This design was run with modified .lib files in place of the original ASAP7 PDK's. Gate delays, capacitances and power were changed (see the excerpt below), so these are not the results of the original ASAP7. The PDK's .lef, .gds and wire RC files are unchanged.

File: src/rtl/pipe_pkg.sv
// rtl/pipe_pkg.sv - shared state encoding and ID/EX control field layout for pipe_stage_reg
package pipe_pkg;

  typedef enum logic [1:0] {
    EMPTY = 2'd0,
    ONE   = 2'd1,
    FULL  = 2'd2
  } state_t;

  // Bit positions inside the ID/EX control vector.
  localparam int REGDST_BIT   = 0;
  localparam int ALUSRC_BIT   = 1;
  localparam int MEMTOREG_BIT = 2;
  localparam int REGWRITE_BIT = 3;
  localparam int MEMREAD_BIT  = 4;
  localparam int MEMWRITE_BIT = 5;
  localparam int BRANCH_BIT   = 6;
  localparam int JUMP_BIT     = 7;
  localparam int ALUOP_LSB    = 8;
  localparam int ALUOP_MSB    = 9;
  localparam int IDEX_CTRL_W  = 10;

  localparam logic [IDEX_CTRL_W-1:0] DEFAULT_CTRL_NOP = '0;

endpackage

File: src/rtl/pipe_slot.sv
// rtl/pipe_slot.sv - one pipeline storage entry (valid, ctrl, data) with load and clear
module pipe_slot #(
  parameter int                DATA_W   = 32,
  parameter int                CTRL_W   = 10,
  parameter logic [CTRL_W-1:0] CTRL_NOP = '0
) (
  input  logic              clk,
  input  logic              rst,
  input  logic              clear,
  input  logic              load,
  input  logic [CTRL_W-1:0] ld_ctrl,
  input  logic [DATA_W-1:0] ld_data,
  output logic              valid,
  output logic [CTRL_W-1:0] ctrl,
  output logic [DATA_W-1:0] data
);

  // Clear only drops valid; the payload is kept so out_data holds its last value.
  always_ff @(posedge clk) begin
    if (rst) begin
      valid <= 1'b0;
      ctrl  <= CTRL_NOP;
      data  <= '0;
    end else if (clear) begin
      valid <= 1'b0;
    end else if (load) begin
      valid <= 1'b1;
      ctrl  <= ld_ctrl;
      data  <= ld_data;
    end
  end

endmodule

File: src/rtl/pipe_stage_reg.sv
// rtl/pipe_stage_reg.sv - valid/ready pipeline register with stall, flush and NOP forcing
// PIPE_STAGE_REG_SKID_EN adds a skid slot and a registered in_ready.
module pipe_stage_reg
  import pipe_pkg::*;
#(
  parameter int                DATA_W   = 32,
  parameter int                CTRL_W   = 10,
  parameter logic [CTRL_W-1:0] CTRL_NOP = '0
) (
  input  logic              clk,
  input  logic              rst,
  input  logic              flush,
  input  logic              in_valid,
  output logic              in_ready,
  input  logic [CTRL_W-1:0] in_ctrl,
  input  logic [DATA_W-1:0] in_data,
  output logic              out_valid,
  input  logic              out_ready,
  output logic [CTRL_W-1:0] out_ctrl,
  output logic [DATA_W-1:0] out_data,
  output logic [1:0]        occupancy
);

  state_t            state;
  state_t            state_next;
  logic              in_fire;
  logic              out_fire;
  logic              main_valid;
  logic [CTRL_W-1:0] main_ctrl;
  logic [DATA_W-1:0] main_data;
  logic              main_load;
  logic              main_clear;
  logic [CTRL_W-1:0] main_ld_ctrl;
  logic [DATA_W-1:0] main_ld_data;

  assign in_fire  = in_valid && in_ready;
  assign out_fire = main_valid && out_ready;

`ifdef PIPE_STAGE_REG_SKID_EN
  logic              in_ready_q;
  logic              skid_valid;
  logic [CTRL_W-1:0] skid_ctrl;
  logic [DATA_W-1:0] skid_data;
  logic              skid_load;
  logic              skid_clear;
  logic              main_from_skid;

  assign in_ready     = in_ready_q;
  assign main_ld_ctrl = main_from_skid ? skid_ctrl : in_ctrl;
  assign main_ld_data = main_from_skid ? skid_data : in_data;

  always_comb begin
    state_next     = state;
    main_load      = 1'b0;
    main_clear     = 1'b0;
    skid_load      = 1'b0;
    skid_clear     = 1'b0;
    main_from_skid = 1'b0;
    if (flush) begin
      state_next = EMPTY;
      main_clear = 1'b1;
      skid_clear = 1'b1;
    end else begin
      case (state)
        EMPTY: if (in_fire) begin
          main_load  = 1'b1;
          state_next = ONE;
        end
        ONE: begin
          if (in_fire && out_fire) begin
            main_load = 1'b1;
          end else if (in_fire) begin
            skid_load  = 1'b1;
            state_next = FULL;
          end else if (out_fire) begin
            main_clear = 1'b1;
            state_next = EMPTY;
          end
        end
        FULL: if (out_fire) begin
          main_load      = 1'b1;
          main_from_skid = 1'b1;
          skid_clear     = 1'b1;
          state_next     = ONE;
        end
        default: begin
          state_next = EMPTY;
          main_clear = 1'b1;
          skid_clear = 1'b1;
        end
      endcase
    end
  end

  // in_ready looks one cycle ahead so out_ready never reaches it combinationally.
  always_ff @(posedge clk) begin
    if (rst) begin
      state      <= EMPTY;
      in_ready_q <= 1'b1;
    end else begin
      state      <= state_next;
      in_ready_q <= (state_next != FULL);
    end
  end

  pipe_slot #(
    .DATA_W  (DATA_W),
    .CTRL_W  (CTRL_W),
    .CTRL_NOP(CTRL_NOP)
  ) u_skid (
    .clk    (clk),
    .rst    (rst),
    .clear  (skid_clear),
    .load   (skid_load),
    .ld_ctrl(in_ctrl),
    .ld_data(in_data),
    .valid  (skid_valid),
    .ctrl   (skid_ctrl),
    .data   (skid_data)
  );
`else
  assign in_ready     = !main_valid || out_ready;
  assign main_ld_ctrl = in_ctrl;
  assign main_ld_data = in_data;

  always_comb begin
    state_next = state;
    main_load  = 1'b0;
    main_clear = 1'b0;
    if (flush) begin
      state_next = EMPTY;
      main_clear = 1'b1;
    end else if (in_fire) begin
      main_load  = 1'b1;
      state_next = ONE;
    end else if (out_fire) begin
      main_clear = 1'b1;
      state_next = EMPTY;
    end
  end

  always_ff @(posedge clk) begin
    if (rst) begin
      state <= EMPTY;
    end else begin
      state <= state_next;
    end
  end
`endif

  pipe_slot #(
    .DATA_W  (DATA_W),
    .CTRL_W  (CTRL_W),
    .CTRL_NOP(CTRL_NOP)
  ) u_main (
    .clk    (clk),
    .rst    (rst),
    .clear  (main_clear),
    .load   (main_load),
    .ld_ctrl(main_ld_ctrl),
    .ld_data(main_ld_data),
    .valid  (main_valid),
    .ctrl   (main_ctrl),
    .data   (main_data)
  );

  assign out_valid = main_valid;
  assign out_ctrl  = main_valid ? main_ctrl : CTRL_NOP;
  assign out_data  = main_data;

  always_comb begin
    case (state)
      EMPTY:   occupancy = 2'd0;
      ONE:     occupancy = 2'd1;
      FULL:    occupancy = 2'd2;
      default: occupancy = 2'd0;
    endcase
  end

endmodule

File: config.mk
export PLATFORM = asap7
export DESIGN_NAME = pipe_stage_reg
export DESIGN_NICKNAME = d
export VERILOG_FILES = /design/src/rtl/pipe_pkg.sv /design/src/rtl/pipe_slot.sv /design/src/rtl/pipe_stage_reg.sv
export SDC_FILE = /design/constraint.sdc
export NUM_CORES = 1
export LEC_CHECK = 0
export BUFFER_PORTS_ARGS = -buffer_cell BUFx2_ASAP7_75t_R
export CORE_MARGIN = 0.5
export CORE_UTILIZATION = 45
export CORNER = TC
export CTS_CLUSTER_DIAMETER = 50
export DETAILED_ROUTE_END_ITERATION = 10
export PLACE_DENSITY = 0.73
export SKIP_LAST_GASP = 1
export SLEW_MARGIN = 10
export SYNTH_ARGS = -nofsm -noshare
export SYNTH_HDL_FRONTEND = slang
export SYNTH_SLANG_ARGS = --single-unit
export TC_NLDM_LIB_FILES = /design/modified/asap7sc7p5t_AO_RVT_TT_nldm_211120.lib /design/modified/asap7sc7p5t_INVBUF_RVT_TT_nldm_220122.lib /design/modified/asap7sc7p5t_OA_RVT_TT_nldm_211120.lib /design/modified/asap7sc7p5t_SIMPLE_RVT_TT_nldm_211120.lib /design/modified/asap7sc7p5t_SEQ_RVT_TT_nldm_220123.lib
export TNS_END_PERCENT = 1
File: constraint.sdc
# times in ps, capacitances in fF
create_clock -name clk -period 335 [get_ports clk]
set_clock_uncertainty 5 [all_clocks]
set_input_delay 33.5 -clock clk [delete_from_list [all_inputs] [get_ports clk]]
set_output_delay 33.5 -clock clk [all_outputs]
set_load 2 [all_outputs]
File: asap7_excerpts/config.mk
# Excerpt of asap7/config.mk
# A value set with ?= is a default, which the design's own settings replace.
export DONT_USE_CELLS          = *x1p*_ASAP7* *xp*_ASAP7*
export DONT_USE_CELLS          += SDF* ICG*
export PLACE_DENSITY ?= 0.60
export MIN_ROUTING_LAYER       ?= M2
export MIN_CLK_ROUTING_LAYER   ?= M4
export MAX_ROUTING_LAYER       ?= M7
File: asap7_excerpts/tech.lef
# Excerpt of asap7/lef/asap7_tech_1x_201209.lef
LAYER M1
  TYPE ROUTING ;
  DIRECTION VERTICAL ;
  PITCH 0.036 ;
  WIDTH 0.018 ;
END M1
LAYER M2
  TYPE ROUTING ;
  DIRECTION HORIZONTAL ;
  WIDTH 0.018 ;
  PITCH 0.045 0.036 ;
END M2
LAYER M3
  TYPE ROUTING ;
  DIRECTION VERTICAL ;
  PITCH 0.036 ;
  WIDTH 0.018 ;
END M3
LAYER M4
  TYPE ROUTING ;
  DIRECTION HORIZONTAL ;
  PITCH 0.048 ;
  WIDTH 0.024 ;
END M4
LAYER M5
  TYPE ROUTING ;
  DIRECTION VERTICAL ;
  PITCH 0.048 ;
  WIDTH 0.024 ;
END M5
LAYER M6
  TYPE ROUTING ;
  DIRECTION HORIZONTAL ;
  PITCH 0.064 ;
  WIDTH 0.032 ;
END M6
LAYER M7
  TYPE ROUTING ;
  DIRECTION VERTICAL ;
  PITCH 0.064 ;
  WIDTH 0.032 ;
  TYPE ROUTING ;
  DIRECTION VERTICAL ;
END M7
# Excerpt of asap7/lef/asap7sc7p5t_28_R_1x_220121a.lef
SITE asap7sc7p5t
  CLASS CORE ;
  SIZE 0.054 BY 0.270 ;
END asap7sc7p5t
File: asap7_excerpts/setRC.tcl
# Excerpt of asap7/setRC.tcl
# kohm/um and fF/um, for estimates until the routed wires are extracted.
set_layer_rc -layer M2 -resistance 4.62311E-02 -capacitance 1.84542E-01
set_layer_rc -layer M3 -resistance 3.63251E-02 -capacitance 1.53955E-01
set_layer_rc -layer M4 -resistance 2.03083E-02 -capacitance 1.89434E-01
set_layer_rc -layer M5 -resistance 1.93005E-02 -capacitance 1.71593E-01
set_layer_rc -layer M6 -resistance 1.18619E-02 -capacitance 1.76146E-01
set_layer_rc -layer M7 -resistance 1.25311E-02 -capacitance 1.47030E-01
set_wire_rc -signal -resistance 3.23151E-02 -capacitance 1.73323E-01
set_wire_rc -clock -resistance 5.13971E-02 -capacitance 1.44549E-01
File: asap7_excerpts/modified/cells.lib
/* modified .lib: these are not the original PDK's values */
/* Excerpt of the modified library that the flow read. It holds, for a selection of cell families,
   the type with the most instances after synthesis (run 1). Some cells of the worst setup path
   after synthesis (run 1) are included. Delay tables are given for some arcs of that path, cut to
   the rows and columns near its slews and loads. Where several tables fit an arc's edges, the
   slowest sets its delay; tables that set no delay on this path are left out. The other tables are
   samples, cut to their first index points. All files have the units and conditions of the first.
   Everything else is left out. */
/* /design/modified/asap7sc7p5t_AO_RVT_TT_nldm_211120.lib (modified) */
library (asap7sc7p5t_AO_RVT_TT_nldm_211120) {
  delay_model : table_lookup;
  capacitive_load_unit (1,ff);
  leakage_power_unit : "1pW";
  time_unit : "1ps";
  voltage_unit : "1V";
  input_threshold_pct_fall : 50;
  input_threshold_pct_rise : 50;
  nom_voltage : 0.7;
  output_threshold_pct_fall : 50;
  output_threshold_pct_rise : 50;
  slew_lower_threshold_pct_fall : 10;
  slew_lower_threshold_pct_rise : 10;
  slew_upper_threshold_pct_fall : 90;
  slew_upper_threshold_pct_rise : 90;
  lu_table_template (delay_template_7x7_x1) {
    variable_1 : input_net_transition;
    variable_2 : total_output_net_capacitance;
  }
  cell (AO21x1_ASAP7_75t_R) {
    area : 0.08748;
    leakage_power () {
      value : 58.2398;
    }
    pin (Y) {
      direction : output;
      function : "(A1 * A2) + (B)";
      max_capacitance : 46.08;
      timing () {
        related_pin : "A1";
        timing_sense : positive_unate;
        timing_type : combinational;
        cell_rise (delay_template_7x7_x1) {
          index_1 ("5, 10, 20");
          index_2 ("0.72, 1.44");
          values ( \
            "17.8382, 21.3394", \
            "19.0235, 22.523", \
            "21.2007, 24.7039" \
          );
        }
      }
    }
    pin (A1) {
      direction : input;
      capacitance : 0.572706;
    }
    pin (A2) {
      direction : input;
      capacitance : 0.587121;
    }
    pin (B) {
      direction : input;
      capacitance : 0.587859;
    }
  }
}
/* /design/modified/asap7sc7p5t_INVBUF_RVT_TT_nldm_220122.lib (modified) */
library (asap7sc7p5t_INVBUF_RVT_TT_nldm_211120) {
  lu_table_template (delay_template_7x7_x1) {
    variable_1 : input_net_transition;
    variable_2 : total_output_net_capacitance;
  }
  power_lut_template (power_template_7x7_x1) {
    variable_1 : input_transition_time;
    variable_2 : total_output_net_capacitance;
  }
  cell (BUFx6f_ASAP7_75t_R) {
    area : 0.1458;
    leakage_power () {
      value : 319.232;
    }
    pin (Y) {
      direction : output;
      function : "A";
      max_capacitance : 184.32;
      timing () {
        related_pin : "A";
        timing_sense : positive_unate;
        timing_type : combinational;
        cell_fall (delay_template_7x7_x1) {
          index_1 ("10, 20, 40, 80");
          index_2 ("2.88, 5.76");
          values ( \
            "18.2164, 20.5343", \
            "21.8982, 24.1833", \
            "28.0919, 30.4904", \
            "36.6459, 39.2567" \
          );
        }
      }
      internal_power () {
        related_pin : "A";
        rise_power (power_template_7x7_x1) {
          index_1 ("5, 10, 20");
          index_2 ("2.88, 5.76, 11.52");
          values ( \
            "0.28541, 0.298339, 0.311233", \
            "0.279534, 0.291534, 0.304579", \
            "0.271304, 0.281306, 0.292501" \
          );
        }
      }
    }
    pin (A) {
      direction : input;
      capacitance : 1.05853;
    }
  }
  cell (INVx1_ASAP7_75t_R) {
    area : 0.04374;
    leakage_power () {
      value : 41.4386;
    }
    pin (Y) {
      direction : output;
      function : "!A";
      max_capacitance : 46.08;
      timing () {
        related_pin : "A";
        timing_sense : negative_unate;
        timing_type : combinational;
        cell_rise (delay_template_7x7_x1) {
          index_1 ("5, 10, 20");
          index_2 ("0.72, 1.44");
          values ( \
            "7.87415, 11.219", \
            "9.91727, 13.2421", \
            "13.2162, 17.4062" \
          );
        }
      }
    }
    pin (A) {
      direction : input;
      capacitance : 0.582732;
    }
  }
}
/* /design/modified/asap7sc7p5t_OA_RVT_TT_nldm_211120.lib (modified) */
library (asap7sc7p5t_OA_RVT_TT_nldm_211120) {
  lu_table_template (delay_template_7x7_x1) {
    variable_1 : input_net_transition;
    variable_2 : total_output_net_capacitance;
  }
  power_lut_template (power_template_7x7_x1) {
    variable_1 : input_transition_time;
    variable_2 : total_output_net_capacitance;
  }
  cell (OA211x2_ASAP7_75t_R) {
    area : 0.11664;
    leakage_power () {
      value : 91.8987;
    }
    pin (Y) {
      direction : output;
      function : "(A1 * B * C) + (A2 * B * C)";
      max_capacitance : 92.16;
      timing () {
        related_pin : "B";
        timing_sense : positive_unate;
        timing_type : combinational;
        when : "(A1 * A2 * C)";
        cell_fall (delay_template_7x7_x1) {
          index_1 ("5, 10, 20");
          index_2 ("1.44, 2.88");
          values ( \
            "28.4229, 31.6703", \
            "29.8367, 33.1113", \
            "32.51, 35.7688" \
          );
        }
      }
      internal_power () {
        related_pin : "C";
        when : "(!A1 * A2 * B)";
        rise_power (power_template_7x7_x1) {
          index_1 ("5, 10, 20");
          index_2 ("1.44, 2.88");
          values ( \
            "0.162381, 0.167715", \
            "0.160681, 0.166135", \
            "0.159469, 0.164505" \
          );
        }
      }
    }
    pin (A1) {
      direction : input;
      capacitance : 0.449045;
    }
    pin (A2) {
      direction : input;
      capacitance : 0.475555;
    }
    pin (B) {
      direction : input;
      capacitance : 0.362307;
    }
    pin (C) {
      direction : input;
      capacitance : 0.372098;
    }
  }
}
/* /design/modified/asap7sc7p5t_SIMPLE_RVT_TT_nldm_211120.lib (modified) */
library (asap7sc7p5t_SIMPLE_RVT_TT_nldm_211120) {
  lu_table_template (delay_template_7x7_x1) {
    variable_1 : input_net_transition;
    variable_2 : total_output_net_capacitance;
  }
  cell (AND3x4_ASAP7_75t_R) {
    area : 0.20412;
    leakage_power () {
      value : 237.084;
    }
    pin (Y) {
      direction : output;
      function : "(A * B * C)";
      max_capacitance : 184.32;
      timing () {
        related_pin : "A";
        timing_sense : positive_unate;
        timing_type : combinational;
        cell_rise (delay_template_7x7_x1) {
          index_1 ("5, 10");
          index_2 ("2.88, 5.76, 11.52");
          values ( \
            "21.5029, 25.0956, 31.0684", \
            "22.7766, 26.2341, 32.1975" \
          );
        }
      }
    }
    pin (A) {
      direction : input;
      capacitance : 1.06455;
    }
    pin (B) {
      direction : input;
      capacitance : 1.01954;
    }
    pin (C) {
      direction : input;
      capacitance : 1.05373;
    }
  }
  cell (NOR2x1_ASAP7_75t_R) {
    area : 0.08748;
    leakage_power () {
      value : 44.3139;
    }
    pin (Y) {
      direction : output;
      function : "(!A * !B)";
      max_capacitance : 46.08;
    }
    pin (A) {
      direction : input;
      capacitance : 0.710966;
    }
    pin (B) {
      direction : input;
      capacitance : 0.722198;
    }
  }
  cell (NOR2x2_ASAP7_75t_R) {
    area : 0.1458;
    pin (Y) {
      direction : output;
      function : "(!A * !B)";
      max_capacitance : 92.16;
      timing () {
        related_pin : "A";
        timing_sense : negative_unate;
        timing_type : combinational;
        cell_fall (delay_template_7x7_x1) {
          index_1 ("20, 40");
          index_2 ("5.76, 11.52, 23.04");
          values ( \
            "22.754, 32.8665, 52.8515", \
            "29.9534, 40.4369, 60.8273" \
          );
        }
      }
    }
    pin (A) {
      direction : input;
      capacitance : 1.37086;
    }
    pin (B) {
      direction : input;
      capacitance : 1.45609;
    }
  }
  cell (OR4x1_ASAP7_75t_R) {
    area : 0.10206;
    leakage_power () {
      value : 44.4134;
    }
    pin (Y) {
      direction : output;
      function : "(A) + (B) + (C) + (D)";
      max_capacitance : 46.08;
      timing () {
        related_pin : "D";
        timing_sense : positive_unate;
        timing_type : combinational;
        cell_fall (delay_template_7x7_x1) {
          index_1 ("5, 10, 20");
          index_2 ("0.72, 1.44");
          values ( \
            "43.2753, 48.0789", \
            "44.4678, 49.2565", \
            "46.6678, 51.4812" \
          );
        }
      }
    }
    pin (A) {
      direction : input;
      capacitance : 0.494825;
    }
    pin (B) {
      direction : input;
      capacitance : 0.45804;
    }
    pin (C) {
      direction : input;
      capacitance : 0.454655;
    }
    pin (D) {
      direction : input;
      capacitance : 0.470803;
    }
  }
  cell (TIELOx1_ASAP7_75t_R) {
    area : 0.04374;
    leakage_power () {
      value : 0.910575;
    }
    pin (L) {
      direction : output;
      function : "0";
    }
  }
}
/* /design/modified/asap7sc7p5t_SEQ_RVT_TT_nldm_220123.lib (modified) */
library (asap7sc7p5t_SEQ_RVT_TT_nldm_220123) {
  lu_table_template (delay_template_7x7) {
    variable_1 : input_net_transition;
    variable_2 : total_output_net_capacitance;
  }
  power_lut_template (passive_power_template_7x1) {
    variable_1 : input_transition_time;
  }
  cell (DFFHQNx1_ASAP7_75t_R) {
    area : 0.2916;
    leakage_power () {
      value : 130.95;
    }
    pin (QN) {
      direction : output;
      function : "IQN";
      max_capacitance : 46.08;
      timing () {
        related_pin : "CLK";
        timing_sense : non_unate;
        timing_type : rising_edge;
        cell_rise (delay_template_7x7) {
          index_1 ("5, 10");
          index_2 ("2.88, 5.76");
          values ( \
            "54.3224, 66.4323", \
            "55.8993, 68.0076" \
          );
        }
      }
    }
    pin (CLK) {
      direction : input;
      capacitance : 0.474736;
      internal_power () {
        when : "(!D * !QN)";
        fall_power (passive_power_template_7x1) {
          index_1 ("5, 10, 20");
          values ( \
            "0.522192, 0.519069, 0.5137" \
          );
        }
      }
    }
    pin (D) {
      direction : input;
      capacitance : 0.558822;
    }
    ff (IQN,IQNN) {
      clocked_on : "CLK";
      next_state : "!D";
    }
  }
}
The following results are with the modified .lib, not the original.
The excerpt's cells in the synthesized netlist (run 1).
Cells by type: INVx1 (count 47, area of all instances 2.056 µm²); DFFHQNx1 (count 44, area of all instances 12.830 µm²); BUFx6f (count 42, area of all instances 6.124 µm²); OA211x2 (count 41, area of all instances 4.782 µm²); OR4x1 (count 41, area of all instances 4.184 µm²); NOR2x1 (count 12, area of all instances 1.050 µm²); AND3x4 (count 1, area of all instances 0.204 µm²); NOR2x2 (count 1, area of all instances 0.146 µm²); AO21x1 (count 1, area of all instances 0.087 µm²); TIELOx1 (count 1, area of all instances 0.044 µm²); types not in the excerpt (8) (count 29, area of all instances 2.377 µm²); all cells (count 260, area of all instances 33.884 µm²).

Worst setup path after synthesis (run 1), arc by arc. Ideal clock, no wire load.

Path type: reg2reg. Launch clock arrival: 0.0 ps.

Arc by arc: DFFHQNx1 (pins CLK -> QN, edge in and out rise -> rise, input slew 0.0 ps, load capacitance 3.16 fF, arc delay 53.9 ps); NOR2x2 (pins A -> Y, edge in and out rise -> fall, input slew 35.9 ps, load capacitance 7.84 fF, arc delay 32.2 ps); BUFx6f (pins A -> Y, edge in and out fall -> fall, input slew 38.7 ps, load capacitance 4.72 fF, arc delay 29.2 ps); OR4x1 (pins D -> Y, edge in and out fall -> fall, input slew 11.5 ps, load capacitance 0.36 fF, arc delay 42.4 ps); OA211x2 (pins B -> Y, edge in and out fall -> fall, input slew 13.5 ps, load capacitance 1.06 fF, arc delay 29.9 ps); BUFx6f (pins A -> Y, edge in and out fall -> fall, input slew 11.6 ps, load capacitance 0.56 fF, arc delay 16.9 ps).

Arrival time: 204.6 ps. Required time: 325.5 ps. Setup slack: 120.9 ps.

The following results are with the modified .lib, not the original.
==> run metrics, run 1 <==
status=finished, final reports clean; Longest Clk Path Bufs=2; first-pass GRT wire length=around 940 µm; Final nets=approximately 350; Pre-Repair DR Iteration Count=4; RR Startpoint=u_main.valid$_SDFFE_PP0P_; Seq cells post-synth=between 40 and 50; peak supply drop=~1.7 mV; Setup Crit Path Kind=flip-flop to flip-flop; # IOs=93; vias in the first global route=approximately 2,200; GRT Util Overall=0.0801; per-cell routed wire length=approximately 1.7 µm; FF-to-FF path depth=4; routed vias=2,314; die width=roughly 9.7 µm; commonest non-fill, non-tap cell in the layout=BUFx2; vias per cell=roughly 6.4; initial core utilization=0.471; Die H=about 9.7 µm; root buf cell=BUFx2; fin. max-slew vios=0; Hold Path Sink=u_main.data[17]$_SDFFE_PP0P_; post-synthesis sequential area ratio=0.379; Post-Synthesis Cell Area=33.9 µm²; critical path's slowest cell=DFFHQNx1; # DRC=0; Final Critical Period=between 200 and 250 ps; Port Buffers=between 90 and 100; top cells by area, synth=DFFHQNx1 (38%), BUFx6f (18%), OA211x2 (14%), OR4x1 (12%), INVx1 (6.1%); Clock Latency Late Sink=between 50 and 60 ps; overall power=0.000258 W; Yosys top cell by area=DFFHQNx1; beginning of the worst hold path=in_data[17]; f_max=approximately 4200 MHz; commonest non-fill, non-tap cells in the layout=BUFx2 (98), INVx1 (47), DFFHQNx1 (44); Worst Path Arrival=~290 ps; Layout area overhead=4.65%; Die ar.=~94 µm²; MaxCap Viol Count=0; CP max stage delay=58 ps; pwr/cell area=between 7000 and 8000 nW/µm²; hold path depth=4; Tcrit/Tclk final=0.718; diodes inserted=0; largest net degree at the start of global routing=43; Setup-failing EPs final=0; final WL=between 500 and 600 µm; clock slew at reported path FFs=between 30 and 40 ps; clock tree from TritonCTS=done; total grt overflow=0; Worst EP required=384 ps; Initial DRC Count=48; share of layout cells above drive strength 1=0.505; Worst Setup End Kind=flip-flop; share of Yosys cell area claimed by the top area cell type=0.379; CTS Buf Count=5; unrepaired setup endpoints after global routing=false; M4 routed WL=65 µm; synthesis warning total=1; post-DP HPWL=404 µm; Avg Inst Size Synth=around 0.13 µm²; crit path launch type=flip-flop; M2 wire length=between 200 and 250 µm; HP Class=input pin to flip-flop; clock sinks=44; RR Endpoint=u_main.ctrl[0]$_SDFFE_PP0P_; worst-margin pin slew=140 ps; setup TNS=0 ps; Cells after Synth=260; Post-CTS Setup Repair Bufs=0; Post-DRT Antenna Nets=0; Leak=19.5 nW; Slew HR=0.563; reg-to-reg setup timing slack=roughly 95 ps; syn_nets=around 310; GPL Wtd Cong=between 0.5 and 0.6; row count=31; Critical Path, Cell by Cell=NOR2x2, BUFx3, OR4x1, OA211x2; H-tree Lvls=2; maximum fanout along the worst path=26; final count of hold timing violations=0; core area=slightly above 70 µm²; Synth cell types=18; FILL cells=approximately 400; M3 wire length=about 260 µm
-- critical path: cells and delay by family, from the launching register on --
kind | cells | cell delay, ps
AND/OR/NAND/NOR | 2 | 88
flip-flops | 1 | 58
buffers and inverters | 1 | 52
AO/OA/AOI/OAI | 1 | 30
-- per-layer routing --
layer,track usage,up-vias,share of wire
M2,0.187,1189,0.41
M7,0,-,0
M3,0.152,164,0.44
M5,0.0239,0,0.042
M4,0.0293,44,0.11
M1,-,917,-
M6,0,0,0
-- final cells by class --
| class | instances | area [µm²] | share of cell area |
|---|---|---|---|
| tie cells | 1 | 0.0437 | 0.00123 |
| well taps | 62 | 1.81 | 0.0510 |
| repair buffers | 97 | 7.13 | 0.201 |
| clock buffers | 5 | 0.365 | 0.0103 |
| multi-input cells | 103 | 11.1 | 0.312 |
| flip-flops and latches | 44 | 12.8 | 0.362 |
| inverters | 49 | 2.20 | 0.0621 |
-- metrics by stage --
step / util / hold slack [ps] / instance area [µm²] / setup slack, ps / instances
final: 0.493 / 6.96 / 35.5 / 94.6 / 361
after global routing: 0.493 / 4.52 / 35.5 / 89.0 / 361
after CTS: 0.492 / 0.859 / 35.4 / 99.0 / 360
after detailed placement: 0.486 / 61.0 / 34.9 / 102 / 354
after global placement: 0.486 / 60.5 / 34.9 / 104 / 354
after floorplan: - / 36.1 / 33.9 / 121 / 260
-- state kept, by name, summed over array words and instances (netlist names) --
signal	cells
state	1
u_main.valid	1
u_main.data	32
u_main.ctrl	10
-- Yosys cell counts --
cell type,instances
AND3x4,1
AO21x1,1
BUFx2,16
BUFx3,5
BUFx6f,42
DFFHQNx1,44
INVx1,47
INVx2,1
INVx4,1
NOR2x1,12
NOR2x2,1
OA211x2,41
OA21x2,3
OAI21x1,1
OR2x2,1
OR4x1,41
OR5x1,1
TIELOx1,1
-- cells by family after synthesis --
| logic type | count (synthesis) | synth area share |
|---|---|---|
| buf+inv | 112 | 0.293 |
| simple gates | 57 | 0.171 |
| compound gates | 46 | 0.156 |
| flops | 44 | 0.379 |
| other cells | 1 | 0.00129 |
-- worst max path at each step --
stage | startpoint | end | slack, ps
finish | u_main.valid$_SDFFE_PP0P_ | u_main.ctrl[0]$_SDFFE_PP0P_ | 95
global route | u_main.valid$_SDFFE_PP0P_ | in_ready | 89
CTS | u_main.valid$_SDFFE_PP0P_ | in_ready | 99
detailed placement | out_ready | u_main.ctrl[6]$_SDFFE_PP0P_ | 102
global placement | u_main.valid$_SDFFE_PP0P_ | u_main.ctrl[4]$_SDFFE_PP0P_ | 104
floorplan | u_main.valid$_SDFFE_PP0P_ | u_main.data[10]$_SDFFE_PP0P_ | 121
-- power breakdown --
group,switching [W],internal (W),total [W]
Clock,0.0000447,0.00000886,0.0000536
Sequential,0.00000356,0.000152,0.000155
Combinational,0.0000282,0.0000210,0.0000492
-- what timing repair did --
action / in CTS / in global routing
endpoints found under the hold margin: 1 / 1
gates resized for setup: 0 / 0
hold buffers: 1 / 1
Note: power is estimated with default switching activity, not from simulation.
==> run 2: changes to the inputs <==
--- a/config.mk
+++ b/config.mk
@@ -5,13 +5,14 @@
 export SDC_FILE = /design/constraint.sdc
 export NUM_CORES = 1
 export LEC_CHECK = 0
+export ABC_AREA = 1
 export BUFFER_PORTS_ARGS = -buffer_cell BUFx2_ASAP7_75t_R
 export CORE_MARGIN = 0.5
 export CORE_UTILIZATION = 45
 export CORNER = TC
 export CTS_CLUSTER_DIAMETER = 50
 export DETAILED_ROUTE_END_ITERATION = 10
-export PLACE_DENSITY = 0.73
+export PLACE_DENSITY = 0.72
 export SKIP_LAST_GASP = 1
 export SLEW_MARGIN = 10
 export SYNTH_ARGS = -nofsm -noshare
==> constraint.sdc (replaced) <==
# times in ps, capacitances in fF
create_clock -name clk -period 250 [get_ports clk]
set_clock_uncertainty 5 [all_clocks]
set_input_delay 25 -clock clk [delete_from_list [all_inputs] [get_ports clk]]
set_output_delay 25 -clock clk [all_outputs]
set_load 2 [all_outputs]
The following results are with the modified .lib, not the original.
==> run metrics, run 2 <==
Worst Path Arrival=207 ps (-82 ps); # DRC=0 (unchanged); Largest Register=u_main.data; Synth cell types=17 (-1); share of layout cells above drive strength 1=0.468 (-0.0369); hold path depth=4 (unchanged); diodes inserted=0 (unchanged); Leak=26.0 nW (+33%); critical path's slowest cell=DFFHQNx1; Layout area overhead=29.0%; Avg Inst Size Synth=0.136 µm² (+4.4%); CP startpoint=u_main.valid$_SDFFE_PP0P_; pwr/cell area=7870 nW/µm² (+8.1%); count leader, synth=DFFHQNx1; GRT Util Overall=0.0776 (-0.00249); crit path launch type=flip-flop; Critical Path, Cell by Cell=BUFx4f, INVx1, NAND2x1, BUFx2; Longest Clk Path Bufs=2 (unchanged); Worst EP required=220 ps (-164 ps); clock tree from TritonCTS=done; initial core utilization=0.465 (-0.00669); peak supply drop=2.33 mV (+37%); Final nets=470 (+35%); clock slew at reported path FFs=40 ps (+4 ps); Seq cells post-synth=44 (unchanged); Setup WS post-layout=13.4 ps (-81.2 ps); reg-to-reg setup timing slack=21 ps (-74 ps); top_reg_cell synth=DFFHQNx1; unrepaired setup endpoints after global routing=false; beginning of the worst hold path=in_ctrl[5]; H-tree Lvls=2 (unchanged); fin. max-slew vios=0 (unchanged); GPL Wtd Cong=0.521 (-0.17%); root buf cell=BUFx2; CTS Buf Count=5 (unchanged); Die ar.=108 µm² (+16%); per-cell routed wire length=1.29 µm (-22%); commonest non-fill, non-tap cell in the layout=BUFx2; CP max stage delay=57 ps (about the same); post-synthesis sequential area ratio=0.322 (-0.0568); vias in the first global route=2,861 (+30%); vias per cell=5.48 (-14%); # IOs=93 (unchanged); total grt overflow=0 (unchanged); Setup Crit Path Kind=flip-flop to output port; Final Critical Period=about 240 ps; first-pass GRT wire length=1130 µm (+20%); Place WS=43.5 ps (-58.4 ps); final count of hold timing violations=0 (unchanged); largest net degree at the start of global routing=25 (-42%); RR Startpoint=u_main.valid$_SDFFE_PP0P_; Inst Count DP=439 (+24%); overall power=0.000404 W (+57%); share of Yosys cell area claimed by the top area cell type=0.322 (-0.0568); most used routing layer=M2; M4 GRT Util=0.0259 (-0.00341); max FFs per register=32 (unchanged); commonest non-fill, non-tap cells in the layout=BUFx2 (139), DFFHQNx1 (44), NAND2x1 (43), OAI21x1 (43), NOR3x1 (42); f_max=about 4200 MHz; Synth async-reset ratio=0 (unchanged); Hold Path Sink=u_main.ctrl[5]$_SDFFE_PP0P_; Pre-Repair DR Iteration Count=2 (-2); row count=34 (+9.7%); worst-margin pin slew=92.2 ps (-47.6 ps); Clock Latency Late Sink=54 ps (about the same); Setup-failing EPs final=0 (unchanged); RR Endpoint=u_main.data[15]$_SDFFE_PP0P_; Post-Synthesis Cell Area=39.9 µm² (+18%); Tcrit/Tclk final=0.946; FILL cells=459 (+14%); clock sinks=44 (unchanged); Yosys top cell by area=DFFHQNx1; routed vias=2,691 (+16%); maximum fanout along the worst path=13 (-50%); FF-to-FF path depth=5 (+1); final non-filler cell total=491 (+36%); synthesis warning total=1 (unchanged); Port Buffers=91 (unchanged); die width=10.4 µm (+7.6%); setup TNS=0 ps (unchanged); status=finished, final reports clean; top cells by area, synth=DFFHQNx1 (32%), NOR3x1 (17%), NOR2x2 (15%), OAI21x1 (13%), NAND2x1 (9.4%); core area=85.8 µm² (+19%); Initial DRC Count=21 (-56%); Cells after Synth=293 (+13%); Worst Setup End Kind=output port; Slew HR=0.712 (+0.149); post-DP HPWL=469 µm (+16%); GR Util M3=0.161 (+0.00941); most instantiated cells after synthesis=DFFHQNx1 (44), NAND2x1 (43), OAI21x1 (43), NOR3x1 (42), NOR2x2 (40); HP Class=input pin to flip-flop; M2 Use GR=0.162 (-0.0243); final WL=634 µm (+6.4%); Post-DRT Antenna Nets=0 (unchanged); MaxCap Viol Count=0 (unchanged); Top Registers=u_main.data x32, u_main.ctrl x10; syn_nets=340 (+11%); Die H=10.4 µm (+7.6%)
==> run 2: power breakdown <==
group	total [W]	internal [W]	switching, W
sequential	0.000214	0.000204	0.0000107
combinational	0.000107	0.0000367	0.0000698
clock	0.0000836	0.0000200	0.0000636
total	0.000404	0.000260	0.000144
==> run 2: cell families after synthesis <==
family                 synth area share
buffers and inverters             0.101
DFF                               0.322
and+or+nand+nor                   0.443
AOI/OAI and AO/OA                 0.134
other                           0.00110
==> run 2: layout make-up <==
cell class                 count  area [µm²]  share of cell area
multi-input combinational    186        23.0               0.447
sequential                    44        12.8               0.250
timing repair buffer         148        11.4               0.221
tap                           68        1.98              0.0386
inverter                      37        1.63              0.0318
clock buffer                   7       0.598              0.0116
tie                            1      0.0437            0.000851
==> run 2: critical path: cells and delay by family, from the launching register on <==
kind / cells / cell delay [ps]
AND/OR/NAND/NOR: 1 / 19
flip-flops: 1 / 57
buffers and inverters: 3 / 75
==> run 2: worst max path at each step <==
stage | to | slack, ps | cells after the start
floorplan | u_main.ctrl[0]$_SDFFE_PP0P_ | 65 | 5
global placement | u_main.data[17]$_SDFFE_PP0P_ | 46 | 4
detailed placement | u_main.data[15]$_SDFFE_PP0P_ | 44 | 4
CTS | in_ready | 1 | 4
global route | in_ready | 0.8 | 4
finish | in_ready | 13 | 4
==> run 2: layer usage <==
metal	wire, µm	vias up	part of all wire
M6	0	0	0
M3	328	124	0.52
M1	-	1161	-
M5	31	0	0.049
M2	229	1353	0.36
M4	44	53	0.069
M7	0	-	0
==> run 2: stage by stage <==
stage                     area (µm²)  hold slack, ps  utilization
final                           51.4            4.27        0.600
after global routing            51.4            1.36        0.600
after CTS                       51.3            2.41        0.598
after detailed placement        47.5            51.8        0.554
after global placement          47.5            51.4        0.554
after floorplan                 39.9            32.6            -
==> run 2: timing repair <==
action,CTS,global route
hold endpoints to repair,44,0
setup buffers,0,1
setup endpoints to repair,0,1
gates resized for setup,0,1
hold buffers,44,0
==> run 3: changes to the inputs <==
--- a/config.mk
+++ b/config.mk
@@ -7,12 +7,12 @@
 export LEC_CHECK = 0
 export ABC_AREA = 1
 export BUFFER_PORTS_ARGS = -buffer_cell BUFx2_ASAP7_75t_R
-export CORE_MARGIN = 0.5
+export CORE_MARGIN = 2
 export CORE_UTILIZATION = 45
 export CORNER = TC
 export CTS_CLUSTER_DIAMETER = 50
 export DETAILED_ROUTE_END_ITERATION = 10
-export PLACE_DENSITY = 0.72
+export PLACE_DENSITY = 0.74
 export SKIP_LAST_GASP = 1
 export SLEW_MARGIN = 10
 export SYNTH_ARGS = -nofsm -noshare
The following results are with the modified .lib, not the original.
==> run metrics, run 3 (synthesized netlist as in run 2, its figures left out) <==
unrepaired setup endpoints after global routing=false; vias in the first global route=2,785 (-2.7%); diodes inserted=0 (unchanged); worst-margin pin slew=89.5 ps (-2.63 ps); Post-CTS Setup Repair Bufs=0 (unchanged); routed vias=2,808 (+4.3%); final non-filler cell total=510 (+3.9%); # DRC=0 (unchanged); H-tree Lvls=2 (unchanged); RR Startpoint=u_main.valid$_SDFFE_PP0P_; per-cell routed wire length=1.57 µm (+21%); clock sinks=44 (unchanged); GR Util M3=0.106 (-0.0551); CTS Buf Count=5 (unchanged); Largest Register=u_main.data; maximum fanout along the worst path=13 (unchanged); final count of hold timing violations=0 (unchanged); # IOs=93 (unchanged); reg-to-reg setup timing slack=39 ps (+19 ps); Die H=13.4 µm (+29%); die width=13.4 µm (+29%); Final Critical Period=234 ps (-2.50 ps); Place WS=50.5 ps (+6.94 ps); FF-to-FF path depth=4 (-1); Top Registers=u_main.data x32, u_main.ctrl x10; Setup Crit Path Kind=flip-flop to output port; root buf cell=BUFx2; fin. max-slew vios=0 (unchanged); GRT Util Overall=0.0534 (-0.0243); Final nets=488 (+3.8%); Logic pwr share=0.268 (+0.005); clock slew at reported path FFs=43 ps (+3 ps); Final Instance Area=52.7 µm² (+2.5%); largest net degree at the start of global routing=39 (+56%); Switching Share=0.368 (+0.0116); Port Buffers=91 (unchanged); HP Class=input pin to flip-flop; M2 Use GR=0.103 (-0.0595); commonest non-fill, non-tap cell in the layout=BUFx2; Leak=26.9 nW (+3.6%); Setup WS post-layout=15.9 ps (+2.50 ps); Initial DRC Count=80 (+280%); Longest Clk Path Bufs=2 (unchanged); Clock power frac=0.212 (+0.005); Worst EP required=220 ps (about the same); share of layout cells above drive strength 1=0.491 (+0.0229); M4 GRT Util=0.0315 (+0.00561); initial core utilization=0.465 (unchanged); max FFs per register=32 (unchanged); status=finished, final reports clean; Clock Latency Late Sink=56 ps (+2 ps); clock tree from TritonCTS=done; final WL=799 µm (+26%); FILL cells=455 (-0.87%); Worst Setup End Kind=output port; GPL Wtd Cong=0.535 (+2.7%); Setup-failing EPs final=0 (unchanged); vias per cell=5.51 (+0.46%); CP endpoint=in_ready; row count=34 (unchanged); Post-DRT Antenna Nets=0 (unchanged); Inst Count DP=438 (-0.23%); Die ar.=180 µm² (+66%); post-DP HPWL=597 µm (+27%); CP startpoint=u_main.valid$_SDFFE_PP0P_; Slew HR=0.720 (+0.00823); setup TNS=0 ps (unchanged); first-pass GRT wire length=1280 µm (+14%); most used routing layer=M3; internal power=0.000260 W (about the same); Multi-input gate area=23.0 µm² (unchanged); Worst Path Arrival=204 ps (-2 ps); total grt overflow=0 (unchanged); crit path launch type=flip-flop; commonest non-fill, non-tap cells in the layout=BUFx2 (159), DFFHQNx1 (44), NAND2x1 (43), OAI21x1 (43), NOR3x1 (42); sequential share of power=0.520 (-0.010); Tcrit/Tclk final=0.936 (-0.00998); RR Endpoint=u_main.data[3]$_SDFFE_PP0P_; Pre-Repair DR Iteration Count=4 (+2); Layout area overhead=32.2%; FF+latch area=12.8 µm² (unchanged); MaxCap Viol Count=0 (unchanged); core area=85.8 µm² (unchanged); peak supply drop=2.39 mV (+2.4%); sw power=0.000152 W (+5.1%); pwr/cell area=7810 nW/µm² (-0.67%); f_max=4270 MHz (+1.1%); Placement Cell Area=47.4 µm² (-0.31%)
## run 3: cell count changes in the layout (fill, tap and decap cells not counted)
cell | before | now
INVx3 | 0 | 2
BUFx3 | 7 | 6
BUFx4f | 3 | 1
BUFx2 | 139 | 159
## run 3: area by class of cell
| type | count | area share |
|---|---|---|
| Multi-Input combinational cell | 186 | 0.436 |
| Sequential cell | 44 | 0.243 |
| Timing Repair Buffer | 166 | 0.240 |
| Tap cell | 68 | 0.0376 |
| Inverter | 37 | 0.0310 |
| Clock buffer | 6 | 0.00913 |
| Clock inverter | 2 | 0.00277 |
| Tie cell | 1 | 0.000830 |
## run 3: power by group through the flow
stage / Sequential, W / Combinational, W / Clock [W]
CTS: 0.000214 / 0.000109 / 0.0000897
finish: 0.000214 / 0.000111 / 0.0000871
detailed placement: 0.000223 / 0.000101 / 0
global route: 0.000215 / 0.000119 / 0.0000968
floorplan: 0.000222 / 0.0000777 / 0
global placement: 0.000222 / 0.0000996 / 0
## run 3: how the worst min path moves through the flow
| stage | startpoint | to | slack [ps] | depth (start not counted) |
|---|---|---|---|---|
| finish | in_data[21] | u_main.data[21]$_SDFFE_PP0P_ | 3 | 4 |
| global route | in_data[17] | u_main.data[17]$_SDFFE_PP0P_ | 0.04 | 4 |
| CTS | in_data[18] | u_main.data[18]$_SDFFE_PP0P_ | 0.6 | 4 |
| detailed placement | in_data[19] | u_main.data[19]$_SDFFE_PP0P_ | 51 | 3 |
| global placement | in_data[19] | u_main.data[19]$_SDFFE_PP0P_ | 51 | 3 |
| floorplan | in_data[18] | u_main.data[18]$_SDFFE_PP0P_ | 33 | 2 |
## run 3: worst max-delay path, cell delays in order (launching register included)
cell and delay (ps):
DFFHQNx1 61, BUFx6f 28, INVx1 16, NAND2x1 18, BUFx2 25
## run 3: timing repair
action	4_1_cts	5_1_grt
endpoints found under the hold margin	44	16
hold buffers	48	16
setup endpoints to repair	0	1
gates resized for setup	0	2
## run 3: per-layer routing
layer,share of wire,wire length (µm),vias to the layer above
M1,-,-,1198
M2,0.36,289,1423
M3,0.48,386,133
M4,0.094,75,54
M5,0.060,48,0
M6,0,0,0
M7,0,0,-
## run 3: stage by stage
stage	power [W]	util	hold slack, ps
4_1_cts	0.000413	0.600	0.613
6_report	0.000412	0.615	2.89
5_1_grt	0.000431	0.615	0.0385
3_5_place_dp	0.000324	0.552	51.3
2_1_floorplan	0.000299	-	32.6
3_3_place_gp	0.000322	0.552	51.0
